## config.mk

```make
export PLATFORM = ihp-sg13g2
export DESIGN_NAME = div_unit
export DESIGN_NICKNAME = d
export VERILOG_FILES = /design/src/rtl/div_unit.sv
export SDC_FILE = /design/constraint.sdc
export NUM_CORES = 1
export LEC_CHECK = 0
export CAP_MARGIN = 20
export CELL_PAD_IN_SITES_DETAIL_PLACEMENT = 2
export CELL_PAD_IN_SITES_GLOBAL_PLACEMENT = 2
export CORE_MARGIN = 20
export CORE_UTILIZATION = 25
export DETAILED_ROUTE_END_ITERATION = 7
export DONT_BUFFER_PORTS = 1
export GPL_ROUTABILITY_DRIVEN = 0
export GPL_TIMING_DRIVEN = 0
export PLACE_DENSITY_LB_ADDON = 0.1
export SETUP_SLACK_MARGIN = 0.4
export SLEW_MARGIN = 40
export SYNTH_ARGS = -nofsm -noshare
export SYNTH_HDL_FRONTEND = slang
export SYNTH_SLANG_ARGS = --single-unit
```

## constraint.sdc

```tcl
create_clock -name clk -period 3.2 [get_ports clk]
set_input_delay 0.32 -clock clk [delete_from_list [all_inputs] [get_ports clk]]
set_output_delay 0.32 -clock clk [all_outputs]
set_load 0.1 [all_outputs]
```

## src/rtl/div_unit.sv

```systemverilog
// Iterative RV32M divide unit: DIV/DIVU/REM/REMU over 32 cycles.
// Radix-2 restoring division on operand magnitudes with sign fix-up on exit.
// Divide-by-zero and signed overflow skip the iteration and finish in one cycle.
module div_unit (
  input  logic        clk,
  input  logic        rst,
  input  logic        start,
  input  logic [1:0]  div_op,
  input  logic [31:0] operand1,
  input  logic [31:0] operand2,
  input  logic        flush,
  output logic        busy,
  output logic        done,
  output logic [31:0] result
);

  localparam logic [1:0] StIdle = 2'd0;
  localparam logic [1:0] StCalc = 2'd1;
  localparam logic [1:0] StFin  = 2'd2;

  logic [1:0]  state_q, state_d;
  logic [1:0]  op_q, op_d;
  logic [31:0] div_q, div_d;       // divisor magnitude
  logic [31:0] rem_q, rem_d;       // partial remainder, always < divisor between steps
  logic [31:0] quo_q, quo_d;       // shifts dividend out, quotient bits in
  logic [4:0]  cnt_q, cnt_d;
  logic        q_neg_q, q_neg_d;   // quotient must be negated
  logic        r_neg_q, r_neg_d;   // remainder takes dividend sign
  logic [31:0] result_q, result_d;

  // Operand decode for the request presented in IDLE.
  logic        signed_op;
  logic        a_neg;
  logic        b_neg;
  logic [31:0] a_mag;
  logic [31:0] b_mag;
  logic        div_zero;
  logic        ovf;

  // Single restoring-division step.
  logic [32:0] r_shift;
  logic [31:0] q_shift;
  logic        r_ge;
  logic [31:0] r_sub;
  logic [31:0] r_next;
  logic [31:0] q_next;
  logic [31:0] quo_fix;
  logic [31:0] rem_fix;
  logic [31:0] fin_val;

  // Decode sign flags, magnitudes and the fast-path conditions.
  always_comb begin
    signed_op = ~div_op[0];
    a_neg     = signed_op & operand1[31];
    b_neg     = signed_op & operand2[31];
    a_mag     = a_neg ? (32'd0 - operand1) : operand1;
    b_mag     = b_neg ? (32'd0 - operand2) : operand2;
    div_zero  = (operand2 == 32'd0);
    ovf       = signed_op && (operand1 == 32'h8000_0000) && (operand2 == 32'hFFFF_FFFF);
  end

  // One iteration plus sign correction of the value that will be final after step 31.
  always_comb begin
    r_shift = {1'b0, rem_q[31:0]} << 1;
    r_shift[0] = quo_q[31];
    q_shift = {quo_q[30:0], 1'b0};
    r_ge    = (r_shift >= {1'b0, div_q});
    // The true difference is below 2^32 whenever r_ge holds, so 32 bits suffice.
    r_sub   = r_shift[31:0] - div_q;
    r_next  = r_ge ? r_sub : r_shift[31:0];
    q_next  = {q_shift[31:1], r_ge};
    quo_fix = q_neg_q ? (32'd0 - q_next) : q_next;
    rem_fix = r_neg_q ? (32'd0 - r_next) : r_next;
    fin_val = op_q[1] ? rem_fix : quo_fix;
  end

  // Next-state logic: accept, iterate, finish; flush returns to IDLE with result untouched.
  always_comb begin
    state_d  = state_q;
    op_d     = op_q;
    div_d    = div_q;
    rem_d    = rem_q;
    quo_d    = quo_q;
    cnt_d    = cnt_q;
    q_neg_d  = q_neg_q;
    r_neg_d  = r_neg_q;
    result_d = result_q;

    unique case (state_q)
      StIdle: begin
        if (start && !flush) begin
          op_d    = div_op;
          div_d   = b_mag;
          q_neg_d = a_neg ^ b_neg;
          r_neg_d = a_neg;
          rem_d   = 32'd0;
          cnt_d   = 5'd0;
          if (div_zero) begin
            result_d = div_op[1] ? operand1 : 32'hFFFF_FFFF;
            state_d  = StFin;
          end else if (ovf) begin
            result_d = div_op[1] ? 32'd0 : 32'h8000_0000;
            state_d  = StFin;
          end else begin
            quo_d   = a_mag;
            state_d = StCalc;
          end
        end
      end
      StCalc: begin
        if (flush) begin
          state_d = StIdle;
        end else begin
          rem_d = r_next;
          quo_d = q_next;
          cnt_d = cnt_q + 5'd1;
          if (cnt_q == 5'd31) begin
            result_d = fin_val;
            state_d  = StFin;
          end
        end
      end
      StFin: begin
        state_d = StIdle;
      end
      default: begin
        state_d = StIdle;
      end
    endcase
  end

  // State and datapath registers with synchronous reset.
  always_ff @(posedge clk) begin
    if (rst) begin
      state_q  <= StIdle;
      op_q     <= 2'd0;
      div_q    <= 32'd0;
      rem_q    <= 32'd0;
      quo_q    <= 32'd0;
      cnt_q    <= 5'd0;
      q_neg_q  <= 1'b0;
      r_neg_q  <= 1'b0;
      result_q <= 32'd0;
    end else begin
      state_q  <= state_d;
      op_q     <= op_d;
      div_q    <= div_d;
      rem_q    <= rem_d;
      quo_q    <= quo_d;
      cnt_q    <= cnt_d;
      q_neg_q  <= q_neg_d;
      r_neg_q  <= r_neg_d;
      result_q <= result_d;
    end
  end

  // Outputs decode from state or come straight from registers.
  always_comb begin
    busy   = (state_q == StCalc);
    done   = (state_q == StFin);
    result = result_q;
  end

endmodule
```

## ihp-sg13g2_excerpts/config.mk

```make
# From ihp-sg13g2/config.mk (excerpt)
# The design's config.mk overrides what is set with ?=.
export DONT_USE_CELLS += \
sg13g2_lgcp_1 \
sg13g2_sighold \
sg13g2_slgcp_1 \
sg13g2_dfrbp_2
export IO_PLACER_V ?= Metal2
export IO_PLACER_H ?= Metal3
export CORE_MARGIN ?= 17.5
export PLACE_DENSITY ?= 0.65
export MIN_ROUTING_LAYER    ?= Metal2
export MAX_ROUTING_LAYER    ?= Metal5
```

## ihp-sg13g2_excerpts/tech.lef

```lef
# From ihp-sg13g2/lef/sg13g2_tech.lef (excerpt)
LAYER Metal2
  TYPE ROUTING ;
  DIRECTION VERTICAL ;
  PITCH 0.48 ;
  WIDTH 0.20 ;
END Metal2
LAYER Metal3
  TYPE ROUTING ;
  DIRECTION HORIZONTAL ;
  PITCH 0.42 ;
  WIDTH 0.20 ;
END Metal3
LAYER Metal4
  TYPE ROUTING ;
  DIRECTION VERTICAL ;
  PITCH 0.48 ;
  WIDTH 0.20 ;
END Metal4
LAYER Metal5
  TYPE ROUTING ;
  DIRECTION HORIZONTAL ;
  PITCH 0.42 ;
  WIDTH 0.20 ;
END Metal5
# From ihp-sg13g2/lef/sg13g2_stdcell.lef (excerpt)
SITE CoreSite
  CLASS CORE ;
  SIZE 0.48 BY 3.78 ;
END CoreSite
```

## ihp-sg13g2_excerpts/setRC.tcl

```tcl
# From ihp-sg13g2/setRC.tcl (excerpt)
# kohm/um and pF/um, for estimates until the routed wires are extracted.
set_layer_rc -layer Metal2 -resistance 2.53519E-03 -capacitance 1.69121E-04
set_layer_rc -layer Metal3 -resistance 1.54329E-03 -capacitance 1.82832E-04
set_layer_rc -layer Metal4 -resistance 6.31424E-04 -capacitance 1.66454E-04
set_layer_rc -layer Metal5 -resistance 6.84051E-04 -capacitance 8.57431E-05
set_wire_rc -signal -resistance 2.07259E-03 -capacitance 1.73072E-04
set_wire_rc -clock -resistance 2.48603E-03 -capacitance 1.44812E-04
```

## ihp-sg13g2_excerpts/cells.lib

```liberty
/* An excerpt, not the whole library; the values are those that the flow read. It holds, for a
   selection of cell families, the type with the most instances after synthesis of the first run.
   Some cells of the worst setup path after synthesis of the first run are included. Some of that
   path's arcs have their delay table, with only the index points near the path's slews and loads.
   Where several tables fit an arc's edges, the slowest sets its delay; tables that set no delay on
   this path are left out. Further tables are examples, with their first few index points only.
   Other cells, attributes and tables are omitted. */
/* ihp-sg13g2/lib/sg13g2_stdcell_typ_1p20V_25C.lib */
library (sg13g2_stdcell_typ_1p20V_25C) {
  delay_model : table_lookup;
  capacitive_load_unit (1,pf);
  leakage_power_unit : "1pW";
  time_unit : "1ns";
  voltage_unit : "1V";
  nom_temperature : 25;
  nom_voltage : 1.2;
  operating_conditions (sg13g2_stdcell_typ_1p20V_25C) {
    process : 1;
    temperature : 25;
    voltage : 1.2;
  }
  power_lut_template (POWER_7x7ds1) {
    variable_1 : input_transition_time;
    variable_2 : total_output_net_capacitance;
  }
  lu_table_template (TIMING_DELAY_7x7ds1) {
    variable_1 : input_net_transition;
    variable_2 : total_output_net_capacitance;
  }
  cell (sg13g2_a21o_1) {
    area : 12.7008;
    pin (X) {
      direction : "output";
      function : "((A1*A2)+B1)";
      max_capacitance : 0.3;
      timing () {
        related_pin : "A2";
        timing_sense : positive_unate;
        timing_type : combinational;
        when : "!B1";
        cell_rise (TIMING_DELAY_7x7ds1) {
          index_1 ("0.0186, 0.0966, 0.174");
          index_2 ("0.001, 0.0234, 0.039");
          values ( \
            "0.0846909, 0.155278, 0.199183", \
            "0.117911, 0.188922, 0.232824", \
            "0.142171, 0.214277, 0.258252" \
          );
        }
      }
    }
    pin (A1) {
      direction : "input";
      capacitance : 0.00271758;
    }
    pin (A2) {
      direction : "input";
      capacitance : 0.00280734;
    }
    pin (B1) {
      direction : "input";
      capacitance : 0.00263163;
    }
  }
  cell (sg13g2_a21oi_1) {
    area : 9.072;
    cell_leakage_power : 114.477;
    pin (Y) {
      direction : "output";
      function : "!((A1*A2)+B1)";
      max_capacitance : 0.3;
      internal_power () {
        related_pin : "B1";
        rise_power (POWER_7x7ds1) {
          index_1 ("0.0186, 0.0966, 0.174");
          index_2 ("0.001, 0.0234");
          values ( \
            "0.00220478, 0.00264468", \
            "0.00214634, 0.00240001", \
            "0.00229774, 0.00232475" \
          );
        }
      }
    }
    pin (A1) {
      direction : "input";
      capacitance : 0.00301392;
    }
    pin (A2) {
      direction : "input";
      capacitance : 0.00304949;
    }
    pin (B1) {
      direction : "input";
      capacitance : 0.00287829;
    }
  }
  cell (sg13g2_buf_1) {
    area : 7.2576;
    cell_leakage_power : 110.317;
    pin (X) {
      direction : "output";
      function : "A";
      max_capacitance : 0.3;
      timing () {
        related_pin : "A";
        timing_sense : positive_unate;
        timing_type : combinational;
        cell_fall (TIMING_DELAY_7x7ds1) {
          index_1 ("0.0186, 0.0966, 0.174");
          index_2 ("0.001, 0.0234");
          values ( \
            "0.0526983, 0.107891", \
            "0.0854813, 0.142136", \
            "0.105421, 0.163464" \
          );
        }
      }
    }
    pin (A) {
      direction : "input";
      capacitance : 0.00226339;
    }
  }
  cell (sg13g2_inv_1) {
    area : 5.4432;
    pin (Y) {
      direction : "output";
      function : "!(A)";
      max_capacitance : 0.3;
      timing () {
        related_pin : "A";
        timing_sense : negative_unate;
        timing_type : combinational;
        cell_rise (TIMING_DELAY_7x7ds1) {
          index_1 ("0.0186, 0.0966, 0.174");
          index_2 ("0.001, 0.0234");
          values ( \
            "0.0205647, 0.0848969", \
            "0.0398334, 0.127379", \
            "0.0494593, 0.16103" \
          );
        }
      }
    }
    pin (A) {
      direction : "input";
      capacitance : 0.00286745;
    }
  }
  cell (sg13g2_nand3b_1) {
    area : 12.7008;
    pin (Y) {
      direction : "output";
      function : "!(!A_N*B*C)";
      max_capacitance : 0.3;
      timing () {
        related_pin : "C";
        timing_sense : negative_unate;
        timing_type : combinational;
        cell_fall (TIMING_DELAY_7x7ds1) {
          index_1 ("0.0966, 0.174");
          index_2 ("0.001, 0.0234");
          values ( \
            "0.0852217, 0.226951", \
            "0.10193, 0.253028" \
          );
        }
      }
    }
    pin (A_N) {
      direction : "input";
      capacitance : 0.00222256;
    }
    pin (B) {
      direction : "input";
      capacitance : 0.00297309;
    }
    pin (C) {
      direction : "input";
      capacitance : 0.00298984;
    }
  }
  cell (sg13g2_nor2_1) {
    area : 7.2576;
    cell_leakage_power : 82.9235;
    pin (Y) {
      direction : "output";
      function : "!(A+B)";
      max_capacitance : 0.3;
      internal_power () {
        related_pin : "B";
        rise_power (POWER_7x7ds1) {
          index_1 ("0.0186, 0.0966, 0.174");
          index_2 ("0.001, 0.0234");
          values ( \
            "0.00214703, 0.00254861", \
            "0.00206685, 0.00230515", \
            "0.00221496, 0.00228389" \
          );
        }
      }
    }
    pin (A) {
      direction : "input";
      capacitance : 0.00304068;
    }
    pin (B) {
      direction : "input";
      capacitance : 0.00291906;
    }
  }
  cell (sg13g2_nor4_2) {
    area : 21.7728;
    pin (Y) {
      direction : "output";
      function : "!(A+B+C+D)";
      max_capacitance : 0.6;
      timing () {
        related_pin : "C";
        timing_sense : negative_unate;
        timing_type : combinational;
        cell_rise (TIMING_DELAY_7x7ds1) {
          index_1 ("0.0186, 0.0966");
          index_2 ("0.001, 0.0468");
          values ( \
            "0.0914896, 0.366506", \
            "0.115165, 0.392629" \
          );
        }
      }
    }
    pin (A) {
      direction : "input";
      capacitance : 0.00575888;
    }
    pin (B) {
      direction : "input";
      capacitance : 0.00571716;
    }
    pin (C) {
      direction : "input";
      capacitance : 0.00567206;
    }
    pin (D) {
      direction : "input";
      capacitance : 0.00553397;
    }
  }
  cell (sg13g2_o21ai_1) {
    area : 9.072;
    pin (Y) {
      direction : "output";
      function : "!((A1+A2)*B1)";
      max_capacitance : 0.3;
      timing () {
        related_pin : "B1";
        timing_sense : negative_unate;
        timing_type : combinational;
        when : "(!A1 * A2)";
        cell_fall (TIMING_DELAY_7x7ds1) {
          index_1 ("0.0186, 0.0966");
          index_2 ("0.001, 0.0234");
          values ( \
            "0.0305325, 0.125421", \
            "0.0513187, 0.164905" \
          );
        }
      }
    }
    pin (A1) {
      direction : "input";
      capacitance : 0.00337155;
    }
    pin (A2) {
      direction : "input";
      capacitance : 0.0033406;
    }
    pin (B1) {
      direction : "input";
      capacitance : 0.00320963;
    }
  }
  cell (sg13g2_or3_1) {
    area : 12.7008;
    pin (X) {
      direction : "output";
      function : "(A+B+C)";
      max_capacitance : 0.3;
      timing () {
        related_pin : "B";
        timing_sense : positive_unate;
        timing_type : combinational;
        cell_fall (TIMING_DELAY_7x7ds1) {
          index_1 ("0.0186, 0.0966, 0.174");
          index_2 ("0.001, 0.0234");
          values ( \
            "0.128107, 0.203094", \
            "0.156272, 0.231527", \
            "0.177169, 0.254006" \
          );
        }
      }
    }
    pin (A) {
      direction : "input";
      capacitance : 0.00259423;
    }
    pin (B) {
      direction : "input";
      capacitance : 0.00252763;
    }
    pin (C) {
      direction : "input";
      capacitance : 0.00240308;
    }
  }
}
```

Word-level counts from Yosys, hierarchy flattened
Index checks and enable logic that the tools add are counted.
{ "op_classes": {"n_bitwise": 4, "mux": 31, "reduce_logical": 12, "add_sub_neg": 6, "n_eq_ne": 12, "order_cmp": 1} }
{ "ops": {"columns": ["operator", "count"], "rows": [
  ["two-way mux 32 bit", 19],
  ["one-hot mux 32 bit (2 select lines)", 3],
  ["subtractor 1 x 32 -> 32 bit (first input constant)", 4],
  ["equality test 32 bit (second input constant)", 2],
  [">= comparator 33 x 32 -> 1 bit", 1],
  ["zero test 32 bit", 1],
  ["subtractor 32 bit", 1],
  ["two-way mux 2 bit", 5],
  ["two-way mux 5 bit", 2],
  ["one-hot mux 5 bit (2 select lines)", 1],
  ["AND reduction 5 bit", 2],
  ["!= test 2 bit (second input constant)", 4],
  ["adder 5 x 1 -> 5 bit (second input constant)", 1],
  ["equality test 5 bit (second input constant)", 1],
  ["one-hot mux 2 bit (2 select lines)", 1],
  ["AND reduction 2 bit", 2],
  ["logical AND 1 bit", 3],
  ["!= test 3 x 2 -> 1 bit (second input constant)", 1],
  ["!= test 3 bit (second input constant)", 1],
  ["AND reduction 3 bit", 1],
  ["bitwise AND 1 bit", 2],
  ["equality test 2 x 1 -> 1 bit (second input constant)", 1],
  ["equality test 2 bit (second input constant)", 1],
  ["zero test 2 bit", 1],
  ["5 further kinds", 5]
]} }
{ "totals": {"elab_cells": 75, "output_inout_bits": 34, "in_bits": 70, "ff_bits": 139} }

Depth between registers and ports, before layout
Gate-level depths: netlist of the first run.
{ "logic_depth": {"word_depth": 8, "depth_mapped": 26, "mapped_depth_nobuf": 16} }

Least setup slack after synthesis of the first run
Ideal clock, no wire load.
{ "synth_timing": {"path_kind": "input -> register", "from": "input operand1[0]", "to": "register result_q[22] (netlist: result[22])", "t_arrival_ps": 2916, "n_path_buf": 9, "slack_ps": 162, "setup_ps": 123, "required_ps": 3077, "stages": 25, "cell_sequence": "buf_2 or4_1 buf_1 nor4_2 nand3_1 buf_4 or4_1 buf_1 nor3_2 nand3b_1 buf_1 or3_1 buf_2 nor4_1 nand3_1 buf_2 nor4_2 a21oi_1 inv_1 a21o_1 buf_4 buf_8 o21ai_1 a221oi_1 nor2_1"} }
{ "synth_via": {"elab_chain_len": 5} }
{ "synth_rtl": {"columns": ["item", "line", "text"], "rows": [
  ["start: declaration", "9", "input logic [31:0] operand1,"],
  ["equality test 32 bit", "59", "ovf = signed_op && (operand1 == 32'h8000_0000) && (operand2 == 32'hFFFF_FFFF);"],
  ["logical AND 1 bit (2 in a row)", "59", null],
  ["!= test 3 bit (no source line)", null, null],
  ["AND reduction 5 bit (no source line)", null, null],
  ["end signal: assignment", "153", "result_q <= result_d;"],
  ["end: declaration", "29", "logic [31:0] result_q, result_d;"]
]} }
Every way passes these cells.
A chain may end at the register's enable or synchronous reset.

Final worst setup path of the first run
{ "layout_timing": {"from": "register div_q[0]", "to": "register result_q[6] (netlist: result[6])"} }
{ "layout_via": {"elab_chain_len": 8, "word_cells_on_any_way": 11, "classes_between": "3 x add/sub; 1 x order compare; 7 x mux"} }
{ "layout_rtl": {"columns": ["item", "line", "text"], "rows": [
  ["start: declaration", "23", "logic [31:0] div_q, div_d;"],
  ["start signal: assignment", "147", "div_q <= div_d;"],
  ["subtractor 32 bit / >= comparator 33 x 32 -> 1 bit (equally long branches)", "69, 67", null],
  ["two-way mux 32 bit", "70", "r_next = r_ge ? r_sub : r_shift[31:0];"],
  ["subtractor 1 x 32 -> 32 bit", "73", "rem_fix = r_neg_q ? (32'd0 - r_next) : r_next;"],
  ["two-way mux 32 bit", "73", null],
  ["two-way mux 32 bit *", "74", "fin_val = op_q[1] ? rem_fix : quo_fix;"],
  ["two-way mux 32 bit *", "117", "if (cnt_q == 5'd31) begin"],
  ["two-way mux 32 bit *", "111", "if (flush) begin"],
  ["one-hot mux 32 bit (2 select lines) *", "89", "unique case (state_q)"]
]} }
Mark *: on every way between the ends. The rest lies on a longest branch, timed or not. The select of a mux whose other input is x is not followed.

Use of the excerpt's cells after synthesis of the first run
{ "synth_cells_by_type": {"columns": ["cell", "count", "area_um2"], "rows": [
  ["nor2_1", 305, 2213.6],
  ["buf_1", 195, 1415.2],
  ["a21oi_1", 172, 1560.4],
  ["o21ai_1", 147, 1333.6],
  ["inv_1", 68, 370.1],
  ["a21o_1", 19, 241.3],
  ["or3_1", 15, 190.5],
  ["nor4_2", 12, 261.3],
  ["nand3b_1", 11, 139.7],
  ["types not in the excerpt (26)", 1034, 16475.3],
  ["total", 1978, 24201.0]
]} }

Slew, load and delay along the worst setup path after synthesis of the first run
Ideal clock, no wire load.
{ "synth_launch": {"path_kind": "input -> register", "port_arrival_ns": 0.3200} }
{ "synth_arcs": {"columns": ["cell", "pins", "edge_in_out", "in_slew_ns", "load_pF", "arc_delay_ns"], "rows": [
  ["buf_2", "A->X", "fall->fall", 0.0000, 0.0128, 0.0682],
  ["or4_1", "B->X", "fall->fall", 0.0323, 0.0022, 0.1908],
  ["buf_1", "A->X", "fall->fall", 0.0396, 0.0113, 0.0872],
  ["nor4_2", "C->Y", "fall->rise", 0.0450, 0.0092, 0.1490],
  ["nand3_1", "B->Y", "rise->fall", 0.1404, 0.0036, 0.1063],
  ["buf_4", "A->X", "fall->fall", 0.0684, 0.0146, 0.0958],
  ["or4_1", "B->X", "fall->fall", 0.0279, 0.0022, 0.1893],
  ["buf_1", "A->X", "fall->fall", 0.0396, 0.0114, 0.0874],
  ["nor3_2", "C->Y", "fall->rise", 0.0452, 0.0093, 0.0920],
  ["nand3b_1", "C->Y", "rise->fall", 0.0972, 0.0022, 0.0932],
  ["buf_1", "A->X", "fall->fall", 0.0514, 0.0118, 0.0933],
  ["or3_1", "B->X", "fall->fall", 0.0465, 0.0026, 0.1435],
  ["buf_2", "A->X", "fall->fall", 0.0331, 0.0116, 0.0820],
  ["nor4_1", "D->Y", "fall->rise", 0.0315, 0.0092, 0.1741],
  ["nand3_1", "C->Y", "rise->fall", 0.2139, 0.0026, 0.1169],
  ["buf_2", "A->X", "fall->fall", 0.0631, 0.0142, 0.0997],
  ["nor4_2", "D->Y", "fall->rise", 0.0361, 0.0065, 0.1012],
  ["a21oi_1", "A1->Y", "rise->fall", 0.1176, 0.0087, 0.1124],
  ["inv_1", "A->Y", "fall->rise", 0.0846, 0.0060, 0.0554],
  ["a21o_1", "A2->X", "rise->rise", 0.0449, 0.0039, 0.1049],
  ["buf_4", "A->X", "rise->rise", 0.0332, 0.0194, 0.0937],
  ["buf_8", "A->X", "rise->rise", 0.0371, 0.0346, 0.0780],
  ["o21ai_1", "B1->Y", "rise->fall", 0.0314, 0.0028, 0.0417],
  ["a221oi_1", "C1->Y", "fall->rise", 0.0418, 0.0030, 0.0844],
  ["nor2_1", "A->Y", "rise->fall", 0.1106, 0.0014, 0.0556]
]} }
{ "synth_path_end": {"t_arrival_ns": 2.9158, "required_ns": 3.0774, "slack_ns": 0.1616} }

==> impl_metrics.yaml, run 1 <==
status:
  status: "finished, violations left"
  failed_checks: "fanout limit, setup timing"
floorplan:
  die_area_um2: 123000
  coreArea_um2: 95100
  initial_core_util: 0.255
  taps: 0
  ios: 104
  die_h_um: 351
  die_x_um: 351
  num_rows: 81
routing:
  ant_nets: 0
  first_iter_violations: 832
  wire_per_inst_um: 39.0
  drt-pass1-iter-count: 5
  vias: 15100
  vias_per_cell: 6.08
  finalWirelength_um: 97000
  post-route-drc-count: 0
critical_path:
  critPathSlowestCell: "a221oi_1"
  r2r-start: "div_q[0]"
  cp.arrival_ps: 4220
  crit_type: "reg2reg"
  rr_worst_depth: 39
  required_ps: 3380
  crit_fanout: 7
  slowest_delay_ps: 270
  cp_common_cell: "buf_2"
  start_kind: "flip-flop"
  crit_path_start: "div_q[0]"
  crit_path_end_kind: "flip-flop"
grt:
  grt.busiest_layer: "Metal2"
  grt_pass1_vias: 16100
  grt_pass1_wl_um: 136000
  antenna_found_initial: 2
  grt_start_max_net_pins: 17
  grt.overflow.total: 0
  use_metal4: 0.00178
  grt_use_metal3: 0.166
  grt_usage: 0.102
  grtUsagemetal2: 0.248
timing:
  fanout_violations: 1
  skew_ps: 8.30
  drv_slew: 0
  hold_violations: 0
  finalCritPeriodShare: 1.26
  fmax_ghz: 0.247
  finalSetupViolations: 38
  post-route-min-period_ps: 4040
  setup_ws_ps: -843
  slew_headroom: 0.590
  finalSetupTns_ps: -18150
  hold_slack_ps: 197
  worst_pin_slew_ps: 1030
  rsz0062_at_grt: "yes"
pwr:
  leakage_nw: 4030
  p_per_area_nw_per_um2: 213
  max-vdd-ir-drop_uv: 3680
logic_synthesis:
  ys_warn_count: 1
  synth_area_leader_cell: "dfrbpq_1"
  syn_area_per_cell_um2: 12.2
  yosys-top-cells-area: "dfrbpq_1 (28%), nor2_1 (9.1%), xnor2_1 (7.2%)"
  ys_ff_latch: 138
  yosysSeqAreaShare: 0.279
  synth_cell_types: 35
  synth_top_cell_area_share: 0.279
  synth_area_um2: 24200
  dominantRegCellSynth: "dfrbpq_1"
  syn_inst: 1978
placed_design:
  dpl_worst_slack_ps: -1850
  port-buffer-count: 0
  hpwl_um: 77100
cells_and_area:
  antenna_cells: 0
  drive_gt1_frac: 0.171
  register_area_um2: 6760
  multi_input_area_um2: 15500
  num-fill-cells: 6850
  utilization: 0.342
  final_nets: 2549
  syn2layout_area_growth_pct: 34.4
clocking:
  clkLatencyLatePin_ps: 320
  cts_tree: "built"
  numCtsBuffers: 49
  clk_pin_slew_worst_paths_ps: 20
  clock_sinks: 138
  h-tree-depth: 5
  cts_buffer_depth: 3
  cts_root_buffer: "buf_16"
flow_run:
  maxCapViolCount: 0
hold_path:
  holdPathStages: 3
  hold_path.class: "in2reg"
  min_from: "operand2[17]"
## routing by layer
| layer | share of wire | wire length (um) | vias to the layer above |
|---|---|---|---|
| Metal5 | 0.00081 | 79 | - |
| Metal4 | 0.027 | 2600 | 8 |
| Metal3 | 0.45 | 43300 | 293 |
| Metal2 | 0.53 | 51100 | 7210 |
| Metal1 | - | - | 7611 |
## synth_stat cells, types with 48 or more instances
| cell | n |
|---|---|
| buf_2 | 48 |
| xnor2_1 | 120 |
| nor2_1 | 305 |
| nand2_1 | 134 |
| nor3_1 | 88 |
| inv_1 | 68 |
| nand2b_1 | 69 |
| xor2_1 | 51 |
| dfrbpq_1 | 138 |
| nor2b_1 | 56 |
| buf_1 | 195 |
| a21oi_1 | 172 |
| o21ai_1 | 147 |
## area by class of cell
type,instances,share of cell area
buffer,271,0.0929
multi-input combinational,1500,0.475
inverter,68,0.0117
sequential,138,0.208
timing repair buffer,313,0.111
clock inverter,10,0.00167
tie,138,0.0308
clock buffer,49,0.0683
## worst max-delay path, delay by kind of cell (launching register included)
kind	cells	cell delay, ps
buffers and inverters	27	2200
XOR/XNOR	2	240
flip-flops	1	190
AND/OR/NAND/NOR	4	420
AO/OA/AOI/OAI	6	870
## power breakdown
part | switching [W] | total [W] | internal [W]
sequential | 0.0000183 | 0.00243 | 0.00241
combinational | 0.000771 | 0.00142 | 0.000650
clock | 0.000858 | 0.00309 | 0.00223
## metrics by stage
step | power [W] | area, um2 | cells
after floorplan | 0.00315 | 25500 | 2115
after global placement | 0.00342 | 25500 | 2115
after detailed placement | 0.00349 | 26300 | 2225
after CTS | 0.00685 | 31700 | 2443
after global routing | 0.00719 | 32500 | 2487
final | 0.00694 | 32500 | 2487
## placed cells by master (no fill, tap or decap), types with 7 or more instances in the layout
| cell | instances |
|---|---|
| buf_1 | 375 |
| nor2_1 | 264 |
| o21ai_1 | 147 |
| tiehi | 138 |
| dfrbpq_1 | 136 |
| xnor2_1 | 120 |
| nand2_1 | 120 |
| buf_2 | 111 |
| a21oi_1 | 111 |
| buf_16 | 82 |
| nor3_1 | 78 |
| inv_1 | 72 |
| nand2b_1 | 69 |
| a21oi_2 | 63 |
| buf_8 | 52 |
| nor2b_1 | 51 |
| xor2_1 | 51 |
| nand3_1 | 47 |
| a221oi_1 | 43 |
| nand4_1 | 41 |
| nor2_2 | 41 |
| or2_1 | 35 |
| a22oi_1 | 34 |
| and2_1 | 30 |
| nor4_2 | 20 |
| a21o_1 | 19 |
| or3_1 | 15 |
| nor4_1 | 15 |
| or4_1 | 14 |
| nand2_2 | 14 |
| buf_4 | 13 |
| nand3b_1 | 11 |
| nor3_2 | 11 |
| and3_1 | 9 |
| mux2_1 | 9 |
| and4_1 | 8 |
| nor2b_2 | 7 |
## path summary, 6_finish.rpt
path	to	slack, ps
min	div_q[17]	200
max	result[6]	-840
max reg2reg	result[6]	-840
min reg2reg	quo_q[4]	320
## sequential cells by signal (all words and copies together) (netlist names)
register,cells
rem_q,32
result,32
cnt_q,5
quo_q,32
state_q,2
r_neg_q,1
op_q,1
q_neg_q,1
div_q,32
## timing repair
item | 4_1_cts | 5_1_grt
endpoints found under the hold margin | 0 | 0
hold buffers | 0 | 0
setup buffers | 159 | 44
setup endpoints to repair | 97 | 91
pin swaps | 146 | 86
resized for setup | 277 | 92
## cells by family after synthesis
kind of cell              Yosys count  share of synthesized area
AOI/OAI and AO/OA                 417                      0.172
other                               1                   0.000300
and+or+nand+nor                   902                      0.327
DFF                               138                      0.279
muxes                              10                    0.00750
buffers and inverters             339                      0.111
xor gates and xnor gates          171                      0.103
Note: power is estimated with default switching activity, not from simulation.
==> run 2: changes to the inputs <==
==> constraint.sdc (replaced) <==
create_clock -name clk -period 3.6 [get_ports clk]
set_input_delay 0.36 -clock clk [delete_from_list [all_inputs] [get_ports clk]]
set_output_delay 0.36 -clock clk [all_outputs]
set_load 0.1 [all_outputs]
==> impl_metrics.yaml, run 2 (synthesis results as in run 1) <==
grt:
  grt_usage: 0.102
  grt.overflow.total: 0
  grt_pass1_wl_um: 136000
  grt_pass1_vias: 16100
  antenna_found_initial: 2
  grt_start_max_net_pins: 17
timing:
  finalSetupViolations: 32
  setup_ws_ps: -488
  worst_pin_slew_ps: 1020
  finalCritPeriodShare: 1.14
  drv_slew: 0
  post-route-min-period_ps: 4090
  skew_ps: 8.98
  fanout_violations: 1
  slew_headroom: 0.594
  hold_violations: 0
  fmax_ghz: 0.245
  rsz0062_at_grt: "yes"
clocking:
  cts_buffer_depth: 3
  clock_sinks: 138
  clk_pin_slew_worst_paths_ps: 20
  cts_tree: "built"
  clkLatencyLatePin_ps: 320
  numCtsBuffers: 49
  h-tree-depth: 5
  cts_hold_buf: 0
  cts_root_buffer: "buf_16"
floorplan:
  coreArea_um2: 95100
  num_rows: 81
  ios: 104
  taps: 0
  initial_core_util: 0.255
  die_h_um: 351
  die_x_um: 351
  die_area_um2: 123000
routing:
  post-route-drc-count: 0
  first_iter_violations: 831
  ant_nets: 0
  drt-pass1-iter-count: 4
  wire_per_inst_um: 39.1
  vias: 15200
  vias_per_cell: 6.07
  finalWirelength_um: 97700
placed_design:
  hpwl_um: 77900
  dpl_worst_slack_ps: -1350
  port-buffer-count: 0
critical_path:
  start_kind: "flip-flop"
  crit_type: "reg2reg"
  cp_common_cell: "buf_1"
  cp.arrival_ps: 4270
  required_ps: 3780
  slowest_delay_ps: 230
  crit_path_end_kind: "flip-flop"
  critPathSlowestCell: "a221oi_1"
  crit_fanout: 5
hold_path:
  hold_path.class: "in2reg"
cells_and_area:
  antenna_cells: 0
  final_nets: 2557
  syn2layout_area_growth_pct: 31.9
  num-fill-cells: 6935
  layout_common_cells: "buf_1 (388), nor2_1 (288), o21ai_1 (147)"
  final_common_cell: "buf_1"
  drive_gt1_frac: 0.146
flow_run:
  maxCapViolCount: 0
pwr:
  p_per_area_nw_per_um2: 190
  max-vdd-ir-drop_uv: 4380
  p_total_w: 0.00608
  leakage_nw: 4040
status:
  status: "finished, violations left"
  failed_checks: "fanout limit, setup timing"
## run 2: per-stage QoR
step | util | hold WS (ps) | TNS, ps | area, um2 | cells
3_3_place_gp | 0.265 | 326 | -20250 | 25200 | 2115
2_1_floorplan | - | 293 | 0 | 25200 | 2115
5_1_grt | 0.336 | 202 | -14670 | 31900 | 2495
4_1_cts | 0.323 | 182 | -3050 | 30700 | 2439
6_report | 0.336 | 239 | -5880 | 31900 | 2495
3_5_place_dp | 0.273 | 339 | -63250 | 26000 | 2225
## run 2: layout make-up
class	count	area, um2	share of cell area
Multi-Input combinational cell	1500	15200	0.477
Sequential cell	138	6760	0.212
Timing Repair Buffer	321	3480	0.109
Buffer	271	2790	0.0875
Clock buffer	49	2220	0.0696
Tie cell	138	1000	0.0314
Inverter	68	376	0.0118
Clock inverter	10	54.4	0.00170
## run 2: path summary, 6_finish.rpt
check	from	to	slack, ps	cells after the start
min	operand2[22]	div_q[22]	240	3
max reg2reg	div_q[0]	result[6]	-490	39
max	div_q[0]	result[6]	-490	39
min reg2reg	quo_q[4]	quo_q[4]	330	2
## run 2: where the power goes
group	internal [W]	switching [W]
sequential	0.00215	0.0000157
combinational	0.000492	0.000666
clock	0.00198	0.000780
## run 2: repair_timing
action                     in CTS  in global routing
gates resized for setup       193                118
setup buffers                 155                 56
setup endpoints to repair      89                 77
pin swaps                     102                 92
## run 2: critical path: cells and delay by family (launching register included)
family                    cells  cell delay, ps
buffers and inverters        27            2220
AOI/OAI and AO/OA             7            1010
xor gates and xnor gates      2             280
and+or+nand+nor               3             220
DFF                           1             180
## run 2: per-layer routing
layer	part of all wire	up-vias	track usage	wire length, um
Metal5	0.0022	-	0	216
Metal4	0.027	14	0.00456	2640
Metal3	0.45	264	0.168	43900
Metal2	0.52	7260	0.242	50900
Metal1	-	7616	-	-
==> run 3: changes to the inputs <==
--- a/config.mk
+++ b/config.mk
@@ -8,15 +8,17 @@
 export CAP_MARGIN = 20
 export CELL_PAD_IN_SITES_DETAIL_PLACEMENT = 2
 export CELL_PAD_IN_SITES_GLOBAL_PLACEMENT = 2
-export CORE_MARGIN = 20
+export CORE_MARGIN = 25
 export CORE_UTILIZATION = 25
 export DETAILED_ROUTE_END_ITERATION = 7
 export DONT_BUFFER_PORTS = 1
 export GPL_ROUTABILITY_DRIVEN = 0
 export GPL_TIMING_DRIVEN = 0
 export PLACE_DENSITY_LB_ADDON = 0.1
+export REMOVE_ABC_BUFFERS = 1
 export SETUP_SLACK_MARGIN = 0.4
 export SLEW_MARGIN = 40
 export SYNTH_ARGS = -nofsm -noshare
 export SYNTH_HDL_FRONTEND = slang
 export SYNTH_SLANG_ARGS = --single-unit
+export TNS_END_PERCENT = 100
==> impl_metrics.yaml, run 3 (synthesis results as in run 1) <==
floorplan:
  die_h_um: 361
  die_area_um2: 130000
  taps: 0
  die_x_um: 361
  num_rows: 81
  initial_core_util: 0.255
  ios: 104
  coreArea_um2: 95100
critical_path:
  cp_common_cell: "buf_1"
  critPathSlowestCell: "or4_1"
  cp.arrival_ps: 4010
  crit_type: "in2reg"
  required_ps: 3810
  reg2reg_slack_ps: -150
  path_buf_inv: 30
  rr_worst_depth: 29
  cpLargestDelayFamily: "buffers and inverters"
  crit_fanout: 4
  start_kind: "input pin"
  slowest_delay_ps: 290
  endpoint: "quo_q[19]"
  crit_path_start: "operand1[1]"
  r2r_end: "result[29]"
  cp.depth: 43
  crit_path_end_kind: "flip-flop"
  r2r-start: "div_q[1]"
timing:
  hold_violations: 0
  finalSetupViolations: 21
  setup_ws_ps: -202
  hold_slack_ps: 128
  skew_ps: 23.3
  rsz0062_at_grt: "yes"
  post-route-min-period_ps: 3800
  worst_pin_slew_ps: 864
  fanout_violations: 1
  slew_headroom: 0.655
  fmax_ghz: 0.263
  finalCritPeriodShare: 1.06
  drv_slew: 0
routing:
  first_iter_violations: 683
  finalWirelength_um: 84000
  vias: 14100
  ant_nets: 0
  wire_per_inst_um: 36.4
  vias_per_cell: 6.11
  drt-pass1-iter-count: 4
  post-route-drc-count: 0
cells_and_area:
  layout_common_cells: "buf_1 (294), nor2_1 (270), o21ai_1 (147)"
  syn2layout_area_growth_pct: 23.4
  final_nets: 2371
  stdcell_area_um2: 29900
  finalNonFillerCells: 2309
  utilization: 0.314
  antenna_cells: 0
  final_common_cell: "buf_1"
  drive_gt1_frac: 0.133
grt:
  grt_pass1_vias: 15100
  grt_usage: 0.0821
  antenna_found_initial: 0
  grt.overflow.total: 0
  grt_pass1_wl_um: 120000
  grt_start_max_net_pins: 118
clocking:
  clkLatencyLatePin_ps: 320
  cts_buffer_depth: 3
  clk_pin_slew_worst_paths_ps: 20
  numCtsBuffers: 49
  cts_tree: "built"
  cts_hold_buf: 0
  cts_root_buffer: "buf_16"
  h-tree-depth: 5
  clock_sinks: 138
pwr:
  p_per_area_nw_per_um2: 198
  p_total_w: 0.00592
  max-vdd-ir-drop_uv: 26100
  leakage_nw: 4160
placed_design:
  port-buffer-count: 0
  place_inst: 1992
  dpl_cell_area_um2: 24000
  hpwl_um: 62600
flow_run:
  maxCapViolCount: 0
hold_path:
  min_from: "rst"
  hold_path.class: "in2reg"
status:
  status: "finished, violations left"
  failed_checks: "fanout limit, setup timing"
==> run 3: how the worst min path moves through the flow <==
stage / cells past startpoint / slack, ps / to
2_1_floorplan: 2 / 290 / div_q[31]
5_1_grt: 1 / 130 / quo_q[4]
3_5_place_dp: 2 / 310 / rem_q[28]
6_report: 1 / 130 / quo_q[4]
3_3_place_gp: 2 / 320 / quo_q[4]
4_1_cts: 2 / 80 / div_q[0]
==> run 3: through the flow <==
step                      TNS (ps)  setup slack [ps]
after floorplan             -18230              -901
after global placement     -278850             -4000
after detailed placement    -74070             -1880
after CTS                    -40.7             -22.7
after global routing         -6830              -360
final                        -1460              -202
==> run 3: metal layers <==
layer / wire (um) / share of wire / vias to the layer above / global-route usage
Metal1: - / - / 7223 / -
Metal4: 1690 / 0.020 / 2 / 0.000797
Metal3: 38600 / 0.46 / 209 / 0.139
Metal5: 12 / 0.00014 / - / 0
Metal2: 43600 / 0.52 / 6667 / 0.193
==> run 3: cell type report <==
| cell class | count | area [um2] |
|---|---|---|
| multi-input combinational | 1500 | 15300 |
| fill | 6920 | 65200 |
| sequential | 138 | 6770 |
| clock inverter | 10 | 54.4 |
| clock buffer | 49 | 2220 |
| inverter | 68 | 372 |
| tie | 138 | 1000 |
| timing repair buffer | 406 | 4100 |
==> run 3: what timing repair did <==
item / CTS / global route
resized for setup: 119 / 181
endpoints found under the setup margin: 79 / 68
cloned: 0 / 0
setup buffers: 177 / 81
pin swaps: 98 / 96
==> run 3: power breakdown <==
group          switching (W)  internal (W)
Combinational       0.000545      0.000436
Clock               0.000764       0.00198
Sequential         0.0000444       0.00215
Total                0.00135       0.00456
